<file path="src/rtl/rx_align_pkg.sv">
// Shared frame-alignment definitions: FSM states, offset-width helper and the
// default frame constants also used by the TX frame builder.
package rx_align_pkg;

  typedef enum logic [1:0] {
    HUNT   = 2'd0,
    VERIFY = 2'd1,
    LOCKED = 2'd2
  } align_state_e;

  localparam logic [7:0] DEF_HEADER      = 8'h5C;
  localparam int         DEF_FRAME_WORDS = 4;

  function automatic int clog2(input int value);
    int width;
    width = 0;
    while ((1 << width) < value) width++;
    return width;
  endfunction

endpackage

</file>
<file path="src/rtl/hdr_search.sv">
// Parallel header compare at every bit offset of the alignment window, with a
// lowest-offset priority encoder.
module hdr_search
  import rx_align_pkg::*;
#(
  parameter int               WORDWIDTH = 32,
  parameter int               HDR_W     = 8,
  parameter logic [HDR_W-1:0] HEADER    = HDR_W'(DEF_HEADER)
) (
  input  logic [WORDWIDTH+HDR_W-2:0]    win_i,
  output logic [WORDWIDTH-1:0]          match_o,
  output logic [clog2(WORDWIDTH)-1:0]   idx_o,
  output logic                          found_o
);

  localparam int OFFW = clog2(WORDWIDTH);

  always_comb begin
    match_o = '0;
    for (int k = 0; k < WORDWIDTH; k++) begin
      match_o[k] = (win_i[k +: HDR_W] == HEADER);
    end
  end

  // Scan downwards so the lowest matching offset is the last one written.
  always_comb begin
    idx_o   = '0;
    found_o = 1'b0;
    for (int k = WORDWIDTH - 1; k >= 0; k--) begin
      if (match_o[k]) begin
        idx_o   = OFFW'(k);
        found_o = 1'b1;
      end
    end
  end

endmodule

</file>
<file path="src/rtl/rx_frame_aligner.sv">
// Frame/bit aligner behind the Descrambler: hunts for the periodic header,
// verifies and locks. Optional counters via RX_FRAME_ALIGNER_STATS_EN.
module rx_frame_aligner
  import rx_align_pkg::*;
#(
  parameter int               WORDWIDTH   = 32,
  parameter int               HDR_W       = 8,
  parameter logic [HDR_W-1:0] HEADER      = HDR_W'(DEF_HEADER),
  parameter int               FRAME_WORDS = DEF_FRAME_WORDS,
  parameter int               LOCK_CNT    = 4,
  parameter int               UNLOCK_CNT  = 3
) (
  input  logic                          clk,
  input  logic                          reset,
  input  logic [WORDWIDTH-1:0]          din,
  input  logic                          din_valid,
  input  logic                          bypass,
  output logic [WORDWIDTH-1:0]          dout,
  output logic                          dout_valid,
  output logic                          frame_start,
  output logic                          locked,
`ifdef RX_FRAME_ALIGNER_STATS_EN
  output logic [15:0]                   bad_hdr_cnt,
  output logic [15:0]                   lock_loss_cnt,
`endif
  output logic [clog2(WORDWIDTH)-1:0]   offset
);

  localparam int OFFW = clog2(WORDWIDTH);

  align_state_e           state_q, state_d;
  logic [WORDWIDTH-1:0]   prev_q;
  logic [OFFW-1:0]        offset_q, offset_d;
  logic [7:0]             word_cnt_q, word_cnt_d;
  logic [3:0]             good_cnt_q, good_cnt_d, bad_cnt_q, bad_cnt_d;
  logic                   locked_q, locked_d;
  logic                   frame_start_q, frame_start_d;
  logic [WORDWIDTH-1:0]   dout_q, dout_d;
  logic                   dout_valid_q;

  logic [2*WORDWIDTH-1:0] win;
  logic [WORDWIDTH-1:0]   match;
  logic [OFFW-1:0]        hit_idx;
  logic                   hit_found;
  logic                   slot, hdr_ok, unlock;
  logic [3:0]             good_inc, bad_inc;

  assign win = {din, prev_q};

  hdr_search #(
    .WORDWIDTH (WORDWIDTH),
    .HDR_W     (HDR_W),
    .HEADER    (HEADER)
  ) u_hdr_search (
    .win_i   (win[WORDWIDTH+HDR_W-2:0]),
    .match_o (match),
    .idx_o   (hit_idx),
    .found_o (hit_found)
  );

  assign slot     = (word_cnt_q == 8'(FRAME_WORDS - 1));
  assign hdr_ok   = match[offset_q];
  assign good_inc = (good_cnt_q == 4'hF) ? 4'hF : good_cnt_q + 4'd1;
  assign bad_inc  = (bad_cnt_q == 4'hF) ? 4'hF : bad_cnt_q + 4'd1;
  assign unlock   = (bad_inc >= 4'(UNLOCK_CNT));

  always_comb begin
    // NOTE: every next-state signal gets a default first so no path infers a latch.
    state_d       = state_q;
    offset_d      = offset_q;
    word_cnt_d    = word_cnt_q;
    good_cnt_d    = good_cnt_q;
    bad_cnt_d     = bad_cnt_q;
    locked_d      = locked_q;
    frame_start_d = 1'b0;
    dout_d        = dout_q;
    if (bypass) begin
      state_d    = HUNT;
      offset_d   = '0;
      word_cnt_d = '0;
      good_cnt_d = '0;
      bad_cnt_d  = '0;
      locked_d   = 1'b0;
      if (din_valid) dout_d = din;
    end else if (din_valid) begin
      dout_d = win[offset_q +: WORDWIDTH];
      case (state_q)
        HUNT: begin
          if (hit_found) begin
            offset_d   = hit_idx;
            word_cnt_d = '0;
            good_cnt_d = 4'd1;
            state_d    = VERIFY;
          end
        end
        VERIFY: begin
          word_cnt_d = slot ? 8'd0 : word_cnt_q + 8'd1;
          if (slot && hdr_ok) begin
            good_cnt_d = good_inc;
            if (good_inc >= 4'(LOCK_CNT)) begin
              state_d  = LOCKED;
              locked_d = 1'b1;
            end
          end else if (slot) begin
            state_d    = HUNT;
            good_cnt_d = '0;
            word_cnt_d = '0;
          end
        end
        LOCKED: begin
          word_cnt_d = slot ? 8'd0 : word_cnt_q + 8'd1;
          if (slot && hdr_ok) begin
            bad_cnt_d     = '0;
            frame_start_d = 1'b1;
          end else if (slot && unlock) begin
            state_d    = HUNT;
            locked_d   = 1'b0;
            good_cnt_d = '0;
            bad_cnt_d  = '0;
            word_cnt_d = '0;
          end else if (slot) begin
            bad_cnt_d     = bad_inc;
            frame_start_d = 1'b1;
          end
        end
        default: state_d = HUNT;
      endcase
    end
  end

  always_ff @(posedge clk) begin
    // NOTE: registered state uses non-blocking assignments so every flop samples pre-edge values.
    if (reset) begin
      state_q       <= HUNT;
      prev_q        <= '0;
      offset_q      <= '0;
      word_cnt_q    <= '0;
      good_cnt_q    <= '0;
      bad_cnt_q     <= '0;
      locked_q      <= 1'b0;
      frame_start_q <= 1'b0;
      dout_q        <= '0;
      dout_valid_q  <= 1'b0;
    end else begin
      state_q       <= state_d;
      offset_q      <= offset_d;
      word_cnt_q    <= word_cnt_d;
      good_cnt_q    <= good_cnt_d;
      bad_cnt_q     <= bad_cnt_d;
      locked_q      <= locked_d;
      frame_start_q <= frame_start_d;
      dout_q        <= dout_d;
      dout_valid_q  <= din_valid;
      if (din_valid) prev_q <= din;
    end
  end

`ifdef RX_FRAME_ALIGNER_STATS_EN
  logic [15:0] bad_hdr_cnt_q, lock_loss_cnt_q;
  logic        bad_evt, loss_evt;

  assign bad_evt  = !bypass && din_valid && (state_q == LOCKED) && slot && !hdr_ok;
  assign loss_evt = bad_evt && unlock;

  always_ff @(posedge clk) begin
    if (reset) begin
      bad_hdr_cnt_q   <= '0;
      lock_loss_cnt_q <= '0;
    end else begin
      if (bad_evt && (bad_hdr_cnt_q != 16'hFFFF)) bad_hdr_cnt_q <= bad_hdr_cnt_q + 16'd1;
      if (loss_evt && (lock_loss_cnt_q != 16'hFFFF)) lock_loss_cnt_q <= lock_loss_cnt_q + 16'd1;
    end
  end

  assign bad_hdr_cnt   = bad_hdr_cnt_q;
  assign lock_loss_cnt = lock_loss_cnt_q;
`endif

  assign dout        = dout_q;
  assign dout_valid  = dout_valid_q;
  assign frame_start = frame_start_q;
  assign locked      = locked_q;
  assign offset      = offset_q;

endmodule

</file>
<file path="config.mk">
export PLATFORM = asap7
export DESIGN_NAME = rx_frame_aligner
export DESIGN_NICKNAME = d
export VERILOG_FILES = /design/src/rtl/rx_align_pkg.sv /design/src/rtl/hdr_search.sv /design/src/rtl/rx_frame_aligner.sv
export SDC_FILE = /design/constraint.sdc
export NUM_CORES = 1
export LEC_CHECK = 0
export BUFFER_PORTS_ARGS = -buffer_cell BUFx2_ASAP7_75t_R
export CAP_MARGIN = 0
export CORE_ASPECT_RATIO = 2
export CORE_MARGIN = 0.75
export CORE_UTILIZATION = 55
export CORNER = BC
export CTS_CLUSTER_DIAMETER = 5
export DETAILED_ROUTE_END_ITERATION = 7
export PLACE_DENSITY = 0.74
export SLEW_MARGIN = 20
export SYNTH_ARGS = -nofsm -noshare
export SYNTH_HDL_FRONTEND = slang
export SYNTH_SLANG_ARGS = --single-unit
</file>
<file path="constraint.sdc">
# times in ps, capacitances in fF
create_clock -name clk -period 420 [get_ports clk]
set_input_delay 42 -clock clk [delete_from_list [all_inputs] [get_ports clk]]
set_output_delay 42 -clock clk [all_outputs]
set_load 1 [all_outputs]
</file>
-- Word level (Yosys, flattened, before mapping)
Cells that the tools add are included.
- output and inout bits: 40
- word-level logic and storage cells: 179
- input bits: 36
- register bits after elaboration: 90
- reductions and logical operators: 14
- add/sub/neg operators: 3
- shift-type cells: 1
- mux-type cells: 102
- eq/ne operators: 44
- magnitude comparators: 3
- bitwise operators: 2
- operators by type and width (cell ; number):
    8-bit by 7-bit == test with 1-bit output (second input constant) ; 32
    5-bit 2-to-1 mux ; 32
    32-bit 2-to-1 mux ; 3
    64-bit by 6-bit indexed part select with 32-bit output ; 1
    8-bit 2-to-1 mux ; 6
    1-bit 2-to-1 mux ; 40
    4-bit 2-to-1 mux ; 10
    8-bit case mux with 3 select lines ; 1
    6-bit AND reduction ; 3
    2-bit 2-to-1 mux ; 6
    4-bit case mux with 3 select lines ; 1
    2-bit inequality test (second input constant) ; 5
    3-bit AND reduction ; 3
    4-bit by 1-bit adder with 4-bit output (second input constant) ; 2
    8-bit by 1-bit adder with 8-bit output (second input constant) ; 1
    4-bit == test (second input constant) ; 2
    8-bit by 2-bit == test with 1-bit output (second input constant) ; 1
    5-bit by 6-bit less-than comparator with 1-bit output (second input constant) ; 1
    3-bit inequality test (second input constant) ; 2
    2-bit case mux with 3 select lines ; 1
    3-bit nonzero test ; 2
    1-bit binary-select mux with 5-bit select ; 1
    4-bit by 2-bit greater-or-equal comparator with 1-bit output (second input constant) ; 1
    4-bit by 3-bit greater-or-equal comparator with 1-bit output (second input constant) ; 1
    other kinds (9) ; 11

-- Depth between registers and ports, before layout
- depth in word-level cells: 35
- mapped depth: 13
- gate-level depth less buffers: 10

-- Hierarchy
From an unflattened synthesis, not the netlist that was laid out.
- cell total of the unflattened synthesis: 1279
- area, all modules: 135.784 sq um
- modules (own cells, without submodules) (module ; cells each ; seq. area each (sq um) ; area each (sq um) ; times used):
    rx_frame_aligner ; 1083 ; 26.244 ; 119.498 ; 1
    hdr_search ; 196 ; 0.000 ; 16.286 ; 1

-- Least setup slack after synthesis
OpenSTA, ideal clock, no wires.
- kind: input -> register
- start: input port din[0]
- end: register word_cnt_q[5]
- setup slack: 104.8 ps
- arrival time: 300.2 ps
- cell stages on the path: 12
- library setup time: 15.0 ps
- data required time: 405.0 ps
- path buffers: 2
- path through: BUFx6f > INVx3 > OR3x1 > OR5x1 > OA211x2 > AND3x1 > AND5x2 > OR4x1 > BUFx3 > OR3x1 > XOR2x2 > AND2x4
- word-level cells in the longest chain between the ends: 35
- elaborated cells on any way between the ends: 47
- ends and longest elaborated chain (element ; line ; text):
    start: declaration ; rx_frame_aligner.sv:15 ; input logic [WORDWIDTH-1:0] din,
    8-bit by 7-bit == test with 1-bit output ; hdr_search.sv:21 ; match_o[k] = (win_i[k +: HDR_W] == HEADER);
    1-bit 2-to-1 mux (32 in a row) ; hdr_search.sv:30 ; if (match_o[k]) begin
    2-bit inequality test (no line) ; n/a ;
    3-bit AND reduction (no line) ; n/a ;
    end signal: assignment ; rx_frame_aligner.sv:147 ; word_cnt_q <= word_cnt_d;
    end: declaration ; rx_frame_aligner.sv:34 ; logic [7:0] word_cnt_q, word_cnt_d;
Several ways; a longest one is shown, not always the timed one. The select of a mux whose other input is x is not followed.
A chain may end at the register's enable or synchronous reset.

-- Final worst setup path
- start: register offset_q[0] (netlist: offset[0])
- end: register good_cnt_q[0]
- word-level cells in the longest chain between the ends: 5
- elaborated cells on any way between the ends: 8
- ends and longest elaborated chain (element ; line ; text):
    start: declaration ; rx_frame_aligner.sv:33 ; logic [OFFW-1:0] offset_q, offset_d;
    start signal: assignment ; rx_frame_aligner.sv:146 ; offset_q <= offset_d;
    1-bit binary-select mux with 5-bit select (*) ; rx_frame_aligner.sv:62 ; assign hdr_ok = match[offset_q];
    1-bit 2-to-1 mux (implied by the code) (*) ; rx_frame_aligner.sv:62 ;
    1-bit logical AND (*) ; rx_frame_aligner.sv:98, rx_frame_aligner.sv:112 ;
    3-bit inequality test (no line) (tied with other cells) ; n/a ;
    6-bit AND reduction (no line) or 4-bit case mux with 3 select lines (tied branches) ; n/a ;
    end signal: assignment ; rx_frame_aligner.sv:148 ; good_cnt_q <= good_cnt_d;
    end: declaration ; rx_frame_aligner.sv:35 ; logic [3:0] good_cnt_q, good_cnt_d, bad_cnt_q, bad_cnt_d;
Mark *: on every way between the ends. The rest lies on a longest branch, timed or not. The select of a mux whose other input is x is not followed.

==> flow_metrics.tcl <==
set metrics [dict create \
    ys_seq_elements 90 \
    clk_pin_slew_worst_paths_ps 15 \
    synth_top_area_share_pct 19.40 \
    worst_pin_slew_ps 195.5 \
    die_y_um 23.68 \
    period_share_pct 84.41 \
    p_comb_share_pct 27.9 \
    timing.fmax_ghz 2.821 \
    slew_headroom_pct 38.89 \
    hold_start "din[31]" \
    synth_warnings 1 \
    cts_post_setup_buffers_inserted 0 \
    synthTopCellsByArea "DFFHQNx1, OA211x2, NAND2x1" \
    r2r_start "offset[0]$_SDFFE_PP0P_" \
    avgSynthCellArea_um2 0.1082 \
    start_kind "flop" \
    grt_pass1_wl_mm 5.988 \
    seq_power_share_pct 40.8 \
    wl_m4_um 358 \
    p_int_mw 0.6105 \
    hold_violations 0 \
    hpwlAfterDp_mm 3.204 \
    dr.pass1.iters 4 \
    area_growth_pct 4.280 \
    finClkSkew_ps 4.101 \
    wl_m2_mm 1.049 \
    clock_latency_ps 46 \
    grt_busiest_layer "M3" \
    synth_comb_area_leader "simple AND/OR/NAND/NOR gates" \
    cts_tree "done" \
    wirelength_mm 4.102 \
    cts_resized 0 \
    cts_root_buf "BUFx8" \
    synth-simple-area-share_pct 35.64 \
    synth-xor-area-share_pct 0.3558 \
    cts_max_path_buffers 2 \
    p_sw_mw 0.2844 \
    min_to "prev_q[31]$_SDFFE_PP0P_" \
    fin_setup_tns_ps 0 \
    crit_chain "BUFx6f, INVx1, BUFx6f, AND3x1, OR3x1, AO21x1, AND5x1, AOI211x1, AO221x1, NOR3x1, AO31x2" \
    synth_area_um2 135.2 \
    period_minus_slack_ps 354.5 \
    drive_above_1_share_pct 37.15 \
    nets 1273 \
    ys_types 41 \
    wl_per_cell_um 2.924 \
    cts_hold_buffers 0 \
    cts_made_buffers 9 \
    reg2regPathDepth 11 \
    rsz0062_at_grt "false" \
    gr-total-overflow 0 \
    power_leakage_nw 96.47 \
    cp_top_family "compound AO/OA/AOI/OAI gates" \
    grt_pass1_vias 10830 \
    slew_violations 0 \
    die_w_um 12.59 \
    criticalPathCategory "flop to flop" \
    drv_cap 0 \
    htree_levels 3 \
    worstPathRequired_ps 457 \
    async_flop_share_pct 0 \
    hold_path_depth 2 \
    crit_arrival_ps 391 \
    p_clk_share_pct 31.3 \
    status "complete, no violations" \
    synth_fa_ha_area_share_pct 0.09702 \
    cp_common_cell "BUFx6f" \
    sw_frac_of_total_pct 31.77 \
    worstReg2RegEnd "good_cnt_q[0]$_SDFFE_PP0P_" \
    ioPinCount 76 \
    coreArea_um2 242.1 \
    grt_max_degree 73 \
    rows 81 \
    grt.total_usage_pct 16.31 \
    antenna_left 0 \
    hold_path.class "input pin to flop" \
    synth_nets 1286 \
    crit_fanout 72 \
    yosys.area.top_type "DFFHQNx1" \
    grtUsagem2_pct 26.59 \
    multiInputGateArea_um2 95.00 \
    setup_viol 0 \
    nFillCells 1441 \
    critPathBufInv 3 \
    crit_path_end_kind "flop" \
    syn_inst 1250 \
    use_m4_pct 2.525 \
    initial_core_util_pct 55.86 \
    drtIter0Drc 304 \
    wl_m3_mm 2.318 \
    clock_sinks 90 \
    seq_area_frac_synth_pct 19.40 \
    grt_util_m3_pct 39.15 \
    die_area_um2 298.0 \
    antenna-diode-count 0 \
    ff_latch_area_um2 26.27 \
    placement.io_buffers 75 \
    post_drt_via_cell_ratio 8.477 \
    gp_congestion 0.7002 \
    utilization_pct 58.25 \
    synth_compound_area_share_pct 34.15 \
    drcViolationCount 0 \
    r2r_setup_slack_ps 65 \
    cpPeakStageDelay_ps 48 \
    synth_ff_type "DFFHQNx1" \
    dr_total_vias 11890 \
    powerDensity_nw_per_um2 6346 \
    cpMaxStageDelayCell "AO221x1" \
    vdd_drop_max_v 0.006464 \
]
-- through the flow --
| step | power, mW | area, um^2 | worst slack, ps | hold slack [ps] | std cells |
|---|---|---|---|---|---|
| 2_1_floorplan | 0.5725 | 135.2 | 104.8 | 36.43 | 1250 |
| 3_3_place_gp | 0.6199 | 138.4 | 77.54 | 38.43 | 1388 |
| 3_5_place_dp | 0.6209 | 138.4 | 75.73 | 38.55 | 1388 |
| 4_1_cts | 0.8940 | 141.0 | 79.70 | 17.64 | 1403 |
| 5_1_grt | 0.9158 | 141.0 | 63.27 | 16.69 | 1403 |
| 6_report | 0.8949 | 141.0 | 65.49 | 19.00 | 1403 |
-- final cells by class --
cell class              instances  share of cell area (%)
multi-input cells             931                   67.36
flip-flops and latches         90                   18.63
well taps                     162                   3.350
clock buffers                  11                   1.592
repair buffers                 93                   5.159
inverters                     112                   3.639
clock inverters                 4                  0.2688
-- power by group through the flow --
| stage | Combinational (mW) | Clock (mW) | Sequential, mW |
|---|---|---|---|
| floorplan | 0.209 | 0 | 0.363 |
| global placement | 0.245 | 0 | 0.375 |
| detailed placement | 0.246 | 0 | 0.375 |
| CTS | 0.247 | 0.282 | 0.365 |
| global route | 0.258 | 0.292 | 0.366 |
| finish | 0.250 | 0.280 | 0.365 |
-- kinds of logic after synthesis --
group | after synthesis
xor gates and xnor gates | 3
adders and majority gates | 1
buffers and inverters | 229
AOI/OAI and AO/OA | 403
DFF | 90
and+or+nand+nor | 524
-- how the worst max path moves through the flow --
stage	start	to	slack [ps]	depth (start not counted)
final	offset[0]$_SDFFE_PP0P_	good_cnt_q[0]$_SDFFE_PP0P_	65	11
after global routing	offset[0]$_SDFFE_PP0P_	good_cnt_q[0]$_SDFFE_PP0P_	63	11
after CTS	prev_q[23]$_SDFFE_PP0P_	good_cnt_q[0]$_SDFFE_PP0P_	80	10
after detailed placement	din[0]	word_cnt_q[5]$_SDFFE_PP0P_	76	11
after global placement	prev_q[23]$_SDFFE_PP0P_	good_cnt_q[0]$_SDFFE_PP0P_	78	10
after floorplan	din[0]	word_cnt_q[5]$_SDFFE_PP0P_	105	12
-- Yosys cell counts, types with 2 or more instances --
master and instances:
AO21x1 92, BUFx2 106, NAND2x1 157, OAI21x1 13, AOI211x1 31, BUFx4f 3
OA33x2 4, AO211x2 2, OR2x2 24, AND2x2 63, AOI21x1 14, AND5x1 10
INVx2 5, INVx1 103, AND4x1 43, AO32x1 2, OR4x1 24, BUFx6f 2
NOR3x1 2, OR3x1 92, BUFx3 6, NAND3x1 6, OR5x1 8, OA211x2 179
DFFHQNx1 90, XOR2x2 3, AOI221x1 2, NOR2x1 25, INVx3 3, AND3x1 67
OA21x2 59
-- layout by cell type, fill, tap and decap left out, drive strengths merged --
cell / count
OR5: 8
AND4: 43
OA31: 1
AND2: 64
AND5: 11
BUF: 104
OR3: 92
OA21: 59
AOI221: 2
MAJ: 1
NOR2: 25
AO21: 92
AO32: 2
NOR3: 2
OA211: 179
AOI21: 14
OA33: 4
OA221: 1
OAI21: 13
AO211: 2
NAND2: 157
OAI22: 1
AO221: 1
AOI211: 31
AO31: 1
OR4: 24
INV: 116
AND3: 68
XOR2: 3
OR2: 24
DFFHQN: 90
NAND3: 6
-- sequential cells by signal (all words and copies together) (netlist names) --
name,count
dout,32
word_cnt_q,8
dout_valid,1
state_q,2
frame_start,1
locked,1
prev_q,32
bad_cnt_q,4
good_cnt_q,4
offset,5
-- routing by layer --
| metal | vias up | share of wire (%) |
|---|---|---|
| M7 | - | 0.29 |
| M5 | 4 | 8.8 |
| M1 | 4499 | - |
| M2 | 6362 | 26 |
| M3 | 850 | 57 |
| M6 | 4 | 0.024 |
| M4 | 174 | 8.7 |
(Power assumes the default switching activity.)
